`config.mk`:
```
export PLATFORM = ihp-sg13g2
export DESIGN_NAME = ahb_slave_wbuf_bridge
export DESIGN_NICKNAME = d
export VERILOG_FILES = /design/src/rtl/ahb_slv_pkg.sv /design/src/rtl/ahb_wbuf.sv /design/src/rtl/ahb_slave_wbuf_bridge.sv
export SDC_FILE = /design/constraint.sdc
export NUM_CORES = 1
export LEC_CHECK = 0
export BUFFER_PORTS_ARGS = -buffer_cell sg13g2_buf_4
export CORE_ASPECT_RATIO = 1.4
export CORE_MARGIN = 22
export CORE_UTILIZATION = 58
export DETAILED_ROUTE_END_ITERATION = 6
export PLACE_DENSITY_LB_ADDON = 0.08
export SLEW_MARGIN = 0
export SYNTH_ARGS = -nofsm -noshare
export SYNTH_HDL_FRONTEND = slang
export SYNTH_SLANG_ARGS = --single-unit
```
`constraint.sdc`:
```
create_clock -name i_clk_ahb -period 2.1 [get_ports i_clk_ahb]
set_clock_uncertainty 0.1 [all_clocks]
set_input_delay 0.42 -clock i_clk_ahb [delete_from_list [all_inputs] [get_ports i_clk_ahb]]
set_output_delay 0.42 -clock i_clk_ahb [all_outputs]
set_load 0.01 [all_outputs]
```
`src/rtl/ahb_slv_pkg.sv`:
```
// Shared definitions for the AHB-Lite slave write-buffer bridge:
// HTRANS/HRESP encodings, the bridge FSM states and the strobe/alignment helpers.
package ahb_slv_pkg;

  typedef enum logic [1:0] {
    HTRANS_IDLE   = 2'b00,
    HTRANS_BUSY   = 2'b01,
    HTRANS_NONSEQ = 2'b10,
    HTRANS_SEQ    = 2'b11
  } htrans_e;

  localparam logic HRESP_OKAY  = 1'b0;
  localparam logic HRESP_ERROR = 1'b1;

  typedef enum logic [2:0] {
    ST_IDLE,
    ST_WR_DATA,
    ST_RD_REQ,
    ST_RD_WAIT,
    ST_RD_DONE,
    ST_ERR1,
    ST_ERR2
  } state_e;

  // Widest supported bus is 64 bits, so strobes are built at 8 lanes and truncated.
  localparam int unsigned MAX_STRB_W = 8;

  // Little-endian byte-lane mask: 2^size lanes starting at lane.
  function automatic logic [MAX_STRB_W-1:0] gen_strb(input logic [2:0] size,
                                                     input logic [2:0] lane);
    logic [MAX_STRB_W-1:0] mask;
    case (size)
      3'd0:    mask = 8'h01;
      3'd1:    mask = 8'h03;
      3'd2:    mask = 8'h0F;
      default: mask = 8'hFF;
    endcase
    return mask << lane;
  endfunction

  // Natural alignment of the address to the transfer size (sizes above 64 bits never align).
  function automatic logic is_aligned(input logic [2:0] size, input logic [2:0] addr_lo);
    logic ok;
    case (size)
      3'd0:    ok = 1'b1;
      3'd1:    ok = (addr_lo[0] == 1'b0);
      3'd2:    ok = (addr_lo[1:0] == 2'b00);
      3'd3:    ok = (addr_lo == 3'b000);
      default: ok = 1'b0;
    endcase
    return ok;
  endfunction

endpackage

```
`src/rtl/ahb_wbuf.sv`:
```
// Posted-write buffer: synchronous FIFO of (addr, data, strb) entries.
// Ports: i_push/i_pop with write-side fields in, head fields out, full/empty/level.
// Pointers carry an extra wrap bit so full and empty are distinguishable.
module ahb_wbuf #(
  parameter int unsigned AW    = 32,
  parameter int unsigned DW    = 32,
  parameter int unsigned SW    = 4,
  parameter int unsigned DEPTH = 4
) (
  input  logic                       i_clk,
  input  logic                       i_rstn,
  input  logic                       i_push,
  input  logic                       i_pop,
  input  logic [AW-1:0]              i_addr,
  input  logic [DW-1:0]              i_data,
  input  logic [SW-1:0]              i_strb,
  output logic [AW-1:0]              o_addr,
  output logic [DW-1:0]              o_data,
  output logic [SW-1:0]              o_strb,
  output logic                       o_full,
  output logic                       o_empty,
  output logic [$clog2(DEPTH):0]     o_level
);

  localparam int unsigned PTR_W = $clog2(DEPTH);

  logic [AW-1:0] r_mem_addr [DEPTH];
  logic [DW-1:0] r_mem_data [DEPTH];
  logic [SW-1:0] r_mem_strb [DEPTH];
  logic [PTR_W:0] r_wptr;
  logic [PTR_W:0] r_rptr;
  logic w_do_push;
  logic w_do_pop;

  assign o_empty = (r_wptr == r_rptr);
  assign o_full  = (r_wptr[PTR_W] != r_rptr[PTR_W]) &&
                   (r_wptr[PTR_W-1:0] == r_rptr[PTR_W-1:0]);
  assign o_level = r_wptr - r_rptr;

  // A push into a full buffer is allowed when the head leaves in the same cycle.
  assign w_do_pop  = i_pop && !o_empty;
  assign w_do_push = i_push && (!o_full || w_do_pop);

  // Pointer update
  always_ff @(posedge i_clk or negedge i_rstn) begin
    if (!i_rstn) begin
      r_wptr <= '0;
      r_rptr <= '0;
    end else begin
      if (w_do_push) r_wptr <= r_wptr + 1'b1;
      if (w_do_pop)  r_rptr <= r_rptr + 1'b1;
    end
  end

  // Entry storage
  always_ff @(posedge i_clk) begin
    if (w_do_push) begin
      r_mem_addr[r_wptr[PTR_W-1:0]] <= i_addr;
      r_mem_data[r_wptr[PTR_W-1:0]] <= i_data;
      r_mem_strb[r_wptr[PTR_W-1:0]] <= i_strb;
    end
  end

  assign o_addr = r_mem_addr[r_rptr[PTR_W-1:0]];
  assign o_data = r_mem_data[r_rptr[PTR_W-1:0]];
  assign o_strb = r_mem_strb[r_rptr[PTR_W-1:0]];

endmodule

```
`src/rtl/ahb_slave_wbuf_bridge.sv`:
```
// AHB-Lite slave bridging onto a single valid/ready backend through a posted-write buffer.
// Ports: AHB slave side (i_hselx, i_hready, i_htrans, i_hwrite, i_hsize, i_haddr, i_hwdata,
//   o_hreadyout, o_hresp, o_hrdata); backend request (o_valid, o_rd0_wr1, o_addr, o_wr_data,
//   o_wr_strb, i_ready); read return (i_rd_valid, i_rd_data); o_wbuf_level occupancy.
// Macro AHB_SLV_ERR_RESP_EN: illegal transfers get a two-cycle ERROR response; otherwise
//   illegal writes are dropped and illegal reads return zero.
module ahb_slave_wbuf_bridge
  import ahb_slv_pkg::*;
#(
  parameter int unsigned          DATA_WIDTH = 32,
  parameter int unsigned          ADDR_WIDTH = 32,
  parameter int unsigned          WBUF_DEPTH = 4,
  parameter logic [ADDR_WIDTH-1:0] ADDR_BASE = '0,
  parameter logic [ADDR_WIDTH-1:0] ADDR_SIZE = 'h1000
) (
  input  logic                          i_clk_ahb,
  input  logic                          i_rstn_ahb,
  input  logic                          i_hselx,
  input  logic                          i_hready,
  input  logic                          i_hwrite,
  input  logic [1:0]                    i_htrans,
  input  logic [2:0]                    i_hsize,
  input  logic [ADDR_WIDTH-1:0]         i_haddr,
  input  logic [DATA_WIDTH-1:0]         i_hwdata,
  output logic                          o_hreadyout,
  output logic                          o_hresp,
  output logic [DATA_WIDTH-1:0]         o_hrdata,
  output logic                          o_valid,
  output logic                          o_rd0_wr1,
  output logic [ADDR_WIDTH-1:0]         o_addr,
  output logic [DATA_WIDTH-1:0]         o_wr_data,
  output logic [DATA_WIDTH/8-1:0]       o_wr_strb,
  input  logic                          i_ready,
  input  logic                          i_rd_valid,
  input  logic [DATA_WIDTH-1:0]         i_rd_data,
  output logic [$clog2(WBUF_DEPTH):0]   o_wbuf_level
);

  localparam int unsigned STRB_W = DATA_WIDTH / 8;
  localparam int unsigned LANE_W = $clog2(STRB_W);

  state_e                  r_state;
  state_e                  w_state_nxt;
  state_e                  w_decode;
  logic [ADDR_WIDTH-1:0]   r_addr;
  logic [STRB_W-1:0]       r_strb;
  logic                    r_legal;
  logic [DATA_WIDTH-1:0]   r_hrdata;
  logic                    w_accept;
  logic                    w_legal;
  logic [ADDR_WIDTH-1:0]   w_offset;
  logic                    w_hreadyout;
  logic                    w_done;
  logic                    w_push;
  logic                    w_pop;
  logic                    w_rd_cap;
  logic                    w_rd_zero;
  logic                    w_full;
  logic                    w_empty;
  logic [ADDR_WIDTH-1:0]   w_head_addr;
  logic [DATA_WIDTH-1:0]   w_head_data;
  logic [STRB_W-1:0]       w_head_strb;

  // Address-phase decode
  assign w_accept = i_hselx && i_hready &&
                    ((i_htrans == HTRANS_NONSEQ) || (i_htrans == HTRANS_SEQ));
  assign w_offset = i_haddr - ADDR_BASE;
  assign w_legal  = (i_haddr >= ADDR_BASE) && (w_offset < ADDR_SIZE) &&
                    is_aligned(i_hsize, i_haddr[2:0]) && (i_hsize <= 3'(LANE_W));

  always_comb begin
    w_decode = ST_IDLE;
    if (w_legal) begin
      w_decode = i_hwrite ? ST_WR_DATA : ST_RD_REQ;
    end else begin
`ifdef AHB_SLV_ERR_RESP_EN
      w_decode = ST_ERR1;
`else
      w_decode = i_hwrite ? ST_WR_DATA : ST_RD_REQ;
`endif
    end
  end

  // Backend pops the buffer head whenever it is ready.
  assign w_pop = !w_empty && i_ready;

  // FSM state register
  always_ff @(posedge i_clk_ahb or negedge i_rstn_ahb) begin
    if (!i_rstn_ahb) r_state <= ST_IDLE;
    else             r_state <= w_state_nxt;
  end

  // FSM next state and data-phase controls
  always_comb begin
    w_state_nxt = r_state;
    w_hreadyout = 1'b1;
    w_done      = 1'b0;
    w_push      = 1'b0;
    w_rd_cap    = 1'b0;
    w_rd_zero   = 1'b0;
    case (r_state)
      ST_IDLE: w_done = 1'b1;
      ST_WR_DATA: begin
        // Illegal writes are dropped without waiting for buffer space.
        w_hreadyout = !r_legal || !w_full || w_pop;
        w_push      = r_legal && w_hreadyout;
        w_done      = w_hreadyout;
      end
      ST_RD_REQ: begin
        w_hreadyout = 1'b0;
        if (!r_legal) begin
          w_rd_zero   = 1'b1;
          w_state_nxt = ST_RD_DONE;
        end else if (w_empty && i_ready) begin
          if (i_rd_valid) begin
            w_rd_cap    = 1'b1;
            w_state_nxt = ST_RD_DONE;
          end else begin
            w_state_nxt = ST_RD_WAIT;
          end
        end
      end
      ST_RD_WAIT: begin
        w_hreadyout = 1'b0;
        if (i_rd_valid) begin
          w_rd_cap    = 1'b1;
          w_state_nxt = ST_RD_DONE;
        end
      end
      ST_RD_DONE: w_done = 1'b1;
      ST_ERR1: begin
        w_hreadyout = 1'b0;
        w_state_nxt = ST_ERR2;
      end
      ST_ERR2: w_done = 1'b1;
      default: w_state_nxt = ST_IDLE;
    endcase
    if (w_done) w_state_nxt = w_accept ? w_decode : ST_IDLE;
  end

  // Address-phase capture and read data register
  always_ff @(posedge i_clk_ahb or negedge i_rstn_ahb) begin
    if (!i_rstn_ahb) begin
      r_addr   <= '0;
      r_strb   <= '0;
      r_legal  <= 1'b0;
      r_hrdata <= '0;
    end else begin
      if (w_accept && w_done) begin
        r_addr  <= i_haddr;
        r_strb  <= STRB_W'(gen_strb(i_hsize, 3'(i_haddr[LANE_W-1:0])));
        r_legal <= w_legal;
      end
      if (w_rd_cap)       r_hrdata <= i_rd_data;
      else if (w_rd_zero) r_hrdata <= '0;
    end
  end

  ahb_wbuf #(
    .AW    (ADDR_WIDTH),
    .DW    (DATA_WIDTH),
    .SW    (STRB_W),
    .DEPTH (WBUF_DEPTH)
  ) u_wbuf (
    .i_clk   (i_clk_ahb),
    .i_rstn  (i_rstn_ahb),
    .i_push  (w_push),
    .i_pop   (w_pop),
    .i_addr  (r_addr),
    .i_data  (i_hwdata),
    .i_strb  (r_strb),
    .o_addr  (w_head_addr),
    .o_data  (w_head_data),
    .o_strb  (w_head_strb),
    .o_full  (w_full),
    .o_empty (w_empty),
    .o_level (o_wbuf_level)
  );

  // Backend request: buffered writes first, a read only once the buffer has drained.
  always_comb begin
    o_valid   = 1'b0;
    o_rd0_wr1 = 1'b0;
    o_addr    = '0;
    o_wr_data = '0;
    o_wr_strb = '0;
    if (!w_empty) begin
      o_valid   = 1'b1;
      o_rd0_wr1 = 1'b1;
      o_addr    = w_head_addr;
      o_wr_data = w_head_data;
      o_wr_strb = w_head_strb;
    end else if ((r_state == ST_RD_REQ) && r_legal) begin
      o_valid = 1'b1;
      o_addr  = r_addr;
    end
  end

  assign o_hreadyout = w_hreadyout;
  assign o_hrdata    = r_hrdata;
`ifdef AHB_SLV_ERR_RESP_EN
  assign o_hresp = ((r_state == ST_ERR1) || (r_state == ST_ERR2)) ? HRESP_ERROR : HRESP_OKAY;
`else
  assign o_hresp = HRESP_OKAY;
`endif

endmodule
```
==> results list, run 1 <==
- Number of buffers added on ports: 212
- Final worst path period need: 2.02 ns
- Setup repair after global routing could not meet its margin everywhere.
- Launching element of the worst setup path: u_wbuf.r_rptr[1]$_DFFE_PN0P_
* GRT busiest layer: Metal2
- The design received a total of 0 well taps at floorplan.
* Remaining global-route overflow: 0
- Proportion of layout cells with a drive suffix above 1: 19.6%
- The core region is 50400 µm².
* Number of placed I/O pins: 215
- The top cell type by area accounts for 58.0% of the synthesized area.
- For this run, global-route usage on Metal4 was measured as 0.189%.
- Max Cap Violations: 0
- Worst min-delay path class: in2reg
- The first detailed-routing pass took 4 iterations.
- Number of inserted diodes: 0
- At the later pin of the worst-skew pair, clock insertion delay measures 0.33 ns.
- Worst path top cell family by delay: buffers and inverters
- Hold bufs inserted after CTS: 0
* Timing-limited maximum frequency: 495 MHz
* Worst path max stage delay: 0.23 ns
- In the global route stage, overall resource usage came out at 9.92%.
- The clock tree synthesis step divided the H-tree into 3 levels.
* Biggest area contributors in the synthesized netlist: sg13g2_dfrbpq_1 58%, sg13g2_mux2_1 19%, sg13g2_mux4_1 8.8%, sg13g2_o21ai_1 2.1%, sg13g2_nand2_1 1.8%
* Run status: complete, no violations
* Syn Std Cell Area: 29600 µm²
- Of the available clock period, the critical path in the final layout requires 96.1%.
* Metal2 track utilization from global routing: 24.9%
- Among all cell types in the netlist, the one instantiated most often is sg13g2_dfrbpq_1.
- IR analysis of the VDD net gives a maximum drop of 0.00518 V.
* Global-route Metal3 utilization: 15.5%
- Number of distinct library cells after synthesis: 32
- After synthesis, the mean cell area works out to 25.1 µm².
- Yosys Warn Count: 1
- Clock tree from TritonCTS: built
* Via Count: 10410
- The critical path in this run is classified as reg2out.
- The final count of hold timing violations came to 0.
* Critical path capture point: o_addr[13]
* Post-route Metal2 wirelength: 29900 µm
- The most used flip-flop cell after synthesis is sg13g2_dfrbpq_1.
- For the pin with the worst max-slew slack, the measured transition is 0.410 ns.
- Counting buffers and inverters, the worst setup path is 8 cells deep.
- The sequential cells in the finished layout cover a total of 17200 µm².
- STA puts the critical path data arrival time at 1.50 ns.
- The largest individual stage delay along the critical path comes from the cell sg13g2_dfrbpq_2.
- Starting utilization of the core area: 58.7%
* Internal reg-to-reg setup slack: 0.21 ns
- Nature of the critical path startpoint: flop
* Area added between synthesis and finish: 26.9%
- After detailed routing, the average wire length per cell comes to 30.8 µm.
- STA classifies the critical path endpoint as an output pin.
- On the final layout, the worst hold slack is 0.170 ns.
- Launch point of the worst reg-to-reg path: u_wbuf.r_rptr[2]$_DFFE_PN0P_
- Ordered list of cells on the worst path: xnor2_1 > nand3_1 > buf_4 > buf_8 > buf_2 > buf_2 > o21ai_1 > buf_4
* Seq cells post-synth: 350
* Detailed Route WL: 55100 µm
- Together, buffers and inverters on the worst path number 5.
* Clk root buf: sg13g2_buf_8
* Terminus of the critical flop-to-flop path: u_wbuf.r_mem_data[0][2]$_DFFE_PP_
- Required time at the endpoint of the critical path: 1.58 ns
* Path depth of the worst reg2reg path: 9
- Number of buffers inserted during clock tree synthesis: 53
* Number of non-filler instances in the completed layout: 1788
- The floorplan step defined a die boundary enclosing 73100 µm².
- Metal3 WL post-DR: 24000 µm
- Leading cell types by count after synthesis: 350 x sg13g2_dfrbpq_1, 309 x sg13g2_mux2_1, 72 x sg13g2_nand2_1
- Number of antenna violations at the first check in global routing: 0
- Routability-driven placement finished with a final weighted congestion of 0.575.
- Max Fanout on Critical Path: 7
* Global-route wire length before repair: 84400 µm
- Detailed placement finished with a half-perimeter wire length of 42100 µm.
* Area occupied by multi-input gates: 11200 µm²
- In the routed layout, each cell is associated on average with a via count of 5.82.
- Pwr Density: 411 nW/µm²
- Finish-stage setup viols: 0
- In this run the vertical extent of the chip is 311 µm.
- In this run the core area contains 70 standard-cell rows.
- Counting the fill cells in the layout gives 1996.
- From left edge to right edge, the die measures 235 µm.
- The largest total area in the synthesized netlist belongs to sg13g2_dfrbpq_1.
* Worst max-slew margin expressed relative to the limit: 83.7%
* Post-Synthesis Cells: 1178
- CTS max path bufs: 3
- Once detail routing completed, the nets flagged for antenna violations numbered 0.
- Entering global routing, the biggest net connects 9 pins.
- The final layout contains 1893 nets.
- The number of max-fanout violations in the final report is 0.
- The max-slew violation count came to 0.
- Clock-pin slew was measured on the worst setup and hold paths at 0.03 ns.
* Lkg Pwr: 1.12 µW
- Instance count after placement with tap cells included: 1717
- The routed design uses 1160 µm of Metal4 wire.
- Proportion of synthesized chip area in sequential cells: 58.0%
- Vias in the first global route: 11557
- Clock tree sinks: 350
- For this run, design rule violations remaining after detail routing come to 0.
- Starting DRT DRC Count: 462
state kept, by name (all words and copies together) (netlist names):
name,count
u_wbuf.r_wptr,3
o_hrdata,32
u_wbuf.r_mem_strb,16
r_legal,1
r_addr,32
r_state,3
u_wbuf.r_rptr,3
u_wbuf.r_mem_data,128
u_wbuf.r_mem_addr,128
r_strb,4
through the flow:
stage	worst slack [ns]	total power (µW)	TNS, ns	utilization, %	cell area [µm²]
after global routing	-0.0636	15700	-0.939	74.5	37500
after floorplan	0.442	9670	0	-	31500
after detailed placement	0.163	9950	0	69.2	34900
after global placement	0.155	9930	0	69.2	34900
after CTS	0.00343	15400	0	74.1	37400
final	0.0818	15400	0	74.5	37500
worst min-delay path by stage:
stage                                             from                      endpoint  slack, ns  depth (start not counted)
after floorplan           u_wbuf.r_rptr[2]$_DFFE_PN0P_  u_wbuf.r_rptr[2]$_DFFE_PN0P_       0.17                          1
final                                    i_rd_data[21]      o_hrdata[21]$_DFFE_PN0P_       0.17                          3
after detailed placement  u_wbuf.r_rptr[2]$_DFFE_PN0P_  u_wbuf.r_rptr[2]$_DFFE_PN0P_       0.18                          1
after global placement    u_wbuf.r_rptr[2]$_DFFE_PN0P_  u_wbuf.r_rptr[2]$_DFFE_PN0P_       0.18                          1
after CTS                                i_rd_data[21]      o_hrdata[21]$_DFFE_PN0P_       0.14                          3
after global routing                     i_rd_data[26]      o_hrdata[26]$_DFFE_PN0P_       0.13                          3
final cells by class:
class	count	share of cell area, %
Tie cell	273	5.28
Sequential cell	350	45.7
Inverter	37	0.541
Clock inverter	1	0.0193
Multi-Input combinational cell	692	29.9
Clock buffer	57	6.37
Timing Repair Buffer	378	12.2
report_power, final:
| group | switching [µW] | internal (µW) |
|---|---|---|
| sequential | 182 | 9240 |
| combinational | 202 | 260 |
| clock | 1900 | 3620 |
worst min-delay path, delay by kind of cell:
kind | cells | cell delay (ns)
buffers and inverters | 2 | 0.09
AOI/OAI and AO/OA | 1 | 0.05
layout by cell type (no fill, tap or decap), types with 3 or more instances in the layout:
| cell | n |
|---|---|
| sg13g2_nor2_1 | 8 |
| sg13g2_inv_1 | 36 |
| sg13g2_tiehi | 272 |
| sg13g2_nand3_1 | 5 |
| sg13g2_and3_1 | 32 |
| sg13g2_nor4_1 | 6 |
| sg13g2_buf_1 | 94 |
| sg13g2_o21ai_1 | 70 |
| sg13g2_xnor2_1 | 11 |
| sg13g2_a22oi_1 | 33 |
| sg13g2_buf_2 | 53 |
| sg13g2_buf_4 | 224 |
| sg13g2_mux2_1 | 309 |
| sg13g2_buf_8 | 16 |
| sg13g2_nand2b_1 | 4 |
| sg13g2_dfrbpq_1 | 346 |
| sg13g2_nand4_1 | 5 |
| sg13g2_buf_16 | 48 |
| sg13g2_nor3_1 | 6 |
| sg13g2_a21oi_1 | 6 |
| sg13g2_nand2_1 | 72 |
| sg13g2_dfrbpq_2 | 4 |
| sg13g2_and2_1 | 41 |
| sg13g2_mux4_1 | 68 |
| sg13g2_nor2b_1 | 3 |
cells by family after synthesis:
| group | count (synthesis) | synth area share [%] |
|---|---|---|
| multiplexers | 377 | 27.7 |
| flip-flops | 350 | 58.0 |
| AND/OR/NAND/NOR | 191 | 5.93 |
| buffers and inverters | 134 | 4.07 |
| AO/OA/AOI/OAI | 112 | 3.68 |
| XOR/XNOR | 12 | 0.589 |
| other | 2 | 0.0491 |
layer usage:
| metal | up-vias | part of all wire (%) |
|---|---|---|
| Metal2 | 4726 | 54 |
| Metal5 | - | 0.0054 |
| Metal1 | 5546 | - |
| Metal4 | 2 | 2.1 |
| Metal3 | 136 | 44 |
what timing repair did:
item,4_1_cts,5_1_grt
setup buffers,6,7
setup endpoints to repair,66,64
resized for setup,14,32
pin swaps,4,8
Power figures use the tool's default switching activity.
==> run 2, diff against run 1 <==
==> constraint.sdc (replaced) <==
create_clock -name i_clk_ahb -period 2.2 [get_ports i_clk_ahb]
set_clock_uncertainty 0.1 [all_clocks]
set_input_delay 0.44 -clock i_clk_ahb [delete_from_list [all_inputs] [get_ports i_clk_ahb]]
set_output_delay 0.44 -clock i_clk_ahb [all_outputs]
set_load 0.01 [all_outputs]
==> results list, run 2 (synthesized netlist as in run 1, its figures left out) <==
- Run status: complete, no violations (unchanged).
- Sequential cell area: 17100 µm² (was 17200 µm²)
- Most frequent cells in the layout: 348 x sg13g2_dfrbpq_1, 309 x sg13g2_mux2_1, 272 x sg13g2_tiehi (was 346 x sg13g2_dfrbpq_1, 309 x sg13g2_mux2_1, 272 x sg13g2_tiehi).
- CTS max path bufs: 3 (unchanged)
- The number of remaining DRC errors is 0 (unchanged).
* Floorplan die height: 311 µm (unchanged)
* Number of buffers added on ports: 212 (unchanged)
- The detailed-route wire length is 55500 µm (was 55100 µm).
- The register clock-pin slew on the reported worst setup and hold paths came to 0.03 ns (about the same).
- Number of inserted diodes: 0 (unchanged)
* Worst max-slew margin expressed relative to the limit: 80.8% (was 83.7%)
- NumNets Final: 1879 (was 1893)
* Clock latency of the later-clocked register in the worst-skew pair: 0.32 ns (was 0.33 ns)
* Worst min-delay path class: reg2reg (was in2reg)
* Max Fanout on Critical Path: 8 (was 7)
- The number of global-route vias before repair was 11549 (was 11557).
* Inserted tap cell count: 0 (unchanged)
* Timing-limited maximum frequency: 480 MHz
- Finish-stage setup viols: 0 (unchanged)
- Number of placed I/O pins: 215 (unchanged)
* Number of levels the H-tree was split into: 3 (unchanged)
- Least-Margin Pin Slew: 0.481 ns (was 0.410 ns)
- Area occupied by multi-input gates: 11200 µm² (about the same)
- Routed length per placed instance: 31.3 µm (was 30.8 µm)
* Core box area: 50400 µm² (unchanged)
* Kind of end point of the critical path: output pin (unchanged)
* Lkg Pwr: 1.11 µW (was 1.12 µW)
- The clock root buffer was sg13g2_buf_8 (unchanged).
- The commonest non-fill, non-tap cell in the layout is sg13g2_dfrbpq_1 (unchanged).
- HPWL after detailed placement: 42800 µm (was 42100 µm)
- Nature of the critical path startpoint: flop (unchanged)
- The worst supply voltage drop on vdd is 0.00860 V (was 0.00518 V).
* Weighted congestion reported at the end of routability-driven placement: 0.576 (was 0.575)
* Sum Neg Setup Slack: 0 ns (unchanged)
- GRT busiest layer: Metal2 (unchanged)
- Total Die Area: 73100 µm² (unchanged)
- The proportion of layout cells with a drive suffix above 1 is 18.2% (was 19.6%).
- Setup Slack @ Placement: 0.169 ns (was 0.163 ns)
- The number of max-fanout violations in the final report is 0 (unchanged).
- The number of fill cells came to 1999 (was 1996).
* Area added between synthesis and finish: 26.4% (was 26.9%)
- The required time of the critical path is 1.66 ns (was 1.58 ns).
* Number of non-filler instances in the completed layout: 1774 (was 1788)
- Horizontal die dimension: 235 µm (unchanged)
- The smallest clock period supported by the final layout is computed as 2.08 ns.
- Final setup margin: 0.116 ns (was 0.0818 ns)
* Hold violation total from the final report: 0 (unchanged)
- Global-route Metal3 utilization: 15.5% (about the same)
- Clock tree from TritonCTS: built (unchanged)
- Fin. max-slew vios: 0 (unchanged)
- The endpoint arrival time on the critical path came to 1.54 ns (was 1.50 ns).
- Metal2 track utilization from global routing: 25.2% (was 24.9%)
- The effective utilization at floorplan came to 58.7% (unchanged).
- The number of antenna violations at the first check in global routing is 0 (unchanged).
* Instance count after placement with tap cells included: 1712 (was 1717)
- Metal4 layer usage reported by global route: 0.171% (was 0.189%)
- The reported max-cap violation count is 0 (unchanged).
- The clock sink total was 350 (unchanged).
- The number of routed nets with antenna violations was 0 (unchanged).
- CP Class: reg2out (unchanged)
* Via Count: 10408 (was 10410)
- Setup repair after global routing missed its margin: false (was true)
- The number of vias per cell was 5.87 (was 5.82).
- Number of buffers inserted during clock tree synthesis: 53 (unchanged)
* Largest net degree at the start of global routing: 9 (unchanged)
- Of the available clock period, the critical path in the final layout requires 94.7%.
* All-Layer GR Usage: 9.98% (was 9.92%)
- First-pass iteration count of the detailed router: 5 (was 4)
- The power per unit of standard cell area came to 393 nW/µm² (was 411 nW/µm²).
* Remaining global-route overflow: 0 (unchanged)
- The wire length of the first global-routing pass is 84900 µm (was 84400 µm).
* Cell row count: 70 (unchanged)
- The number of DRC markers after the initial detailed-route iteration came to 510 (was 462).
## run 2: cell type report
cell class,instances,area share (%)
clock buffers,57,6.39
flip-flops and latches,350,45.9
clock inverters,1,0.0194
multi-input cells,692,30.0
tie cells,273,5.30
repair buffers,364,11.9
inverters,37,0.543
## run 2: final timing paths
check | startpoint | endpoint | slack [ns] | depth (start not counted)
max in group asynchronous | i_rstn_ahb | o_hrdata[0]$_DFFE_PN0P_ | 1.22 | 3
min reg2reg | u_wbuf.r_rptr[2]$_DFFE_PN0P_ | u_wbuf.r_rptr[2]$_DFFE_PN0P_ | 0.19 | 1
min in group asynchronous | i_rstn_ahb | o_hrdata[24]$_DFFE_PN0P_ | 0.26 | 1
max reg2reg | u_wbuf.r_rptr[0]$_DFFE_PN0P_ | u_wbuf.r_mem_data[0][10]$_DFFE_PP_ | 0.37 | 9
max | u_wbuf.r_rptr[0]$_DFFE_PN0P_ | o_addr[3] | 0.12 | 6
min | u_wbuf.r_rptr[2]$_DFFE_PN0P_ | u_wbuf.r_rptr[2]$_DFFE_PN0P_ | 0.19 | 1
## run 2: timing repair
item,in CTS,in global routing
gates cloned,0,0
hold buffers,0,0
hold endpoints to repair,0,0
setup endpoints to repair,65,54
setup buffers,4,0
gates resized for setup,8,14
pin swaps,3,1
## run 2: where the power goes
group	internal [µW]	total [µW]	switching (µW)
logic	249	442	192
registers	8820	9000	173
clock network	3450	5270	1810
## run 2: worst max-delay path: stages (launching register included)
cell             delay (ns)
sg13g2_dfrbpq_2        0.23
sg13g2_buf_2           0.21
sg13g2_buf_1           0.28
sg13g2_mux4_1          0.31
sg13g2_nand2_1         0.05
sg13g2_o21ai_1         0.05
sg13g2_buf_4           0.09
## run 2: metal layers
| layer | vias up | wire (µm) | part of all wire, % |
|---|---|---|---|
| Metal5 | - | 0 | 0 |
| Metal4 | 0 | 953 | 1.7 |
| Metal1 | 5527 | - | - |
| Metal2 | 4734 | 30300 | 55 |
| Metal3 | 147 | 24200 | 44 |
## run 2: metrics by stage
stage | utilization, % | hold WS [ns] | total power, µW | cell area [µm²]
global route | 74.2 | 0.152 | 15000 | 37400
finish | 74.2 | 0.193 | 14700 | 37400
floorplan | - | 0.168 | 9230 | 31500
global placement | 69.2 | 0.179 | 9480 | 34900
CTS | 74.1 | 0.164 | 14700 | 37400
detailed placement | 69.2 | 0.181 | 9500 | 34900
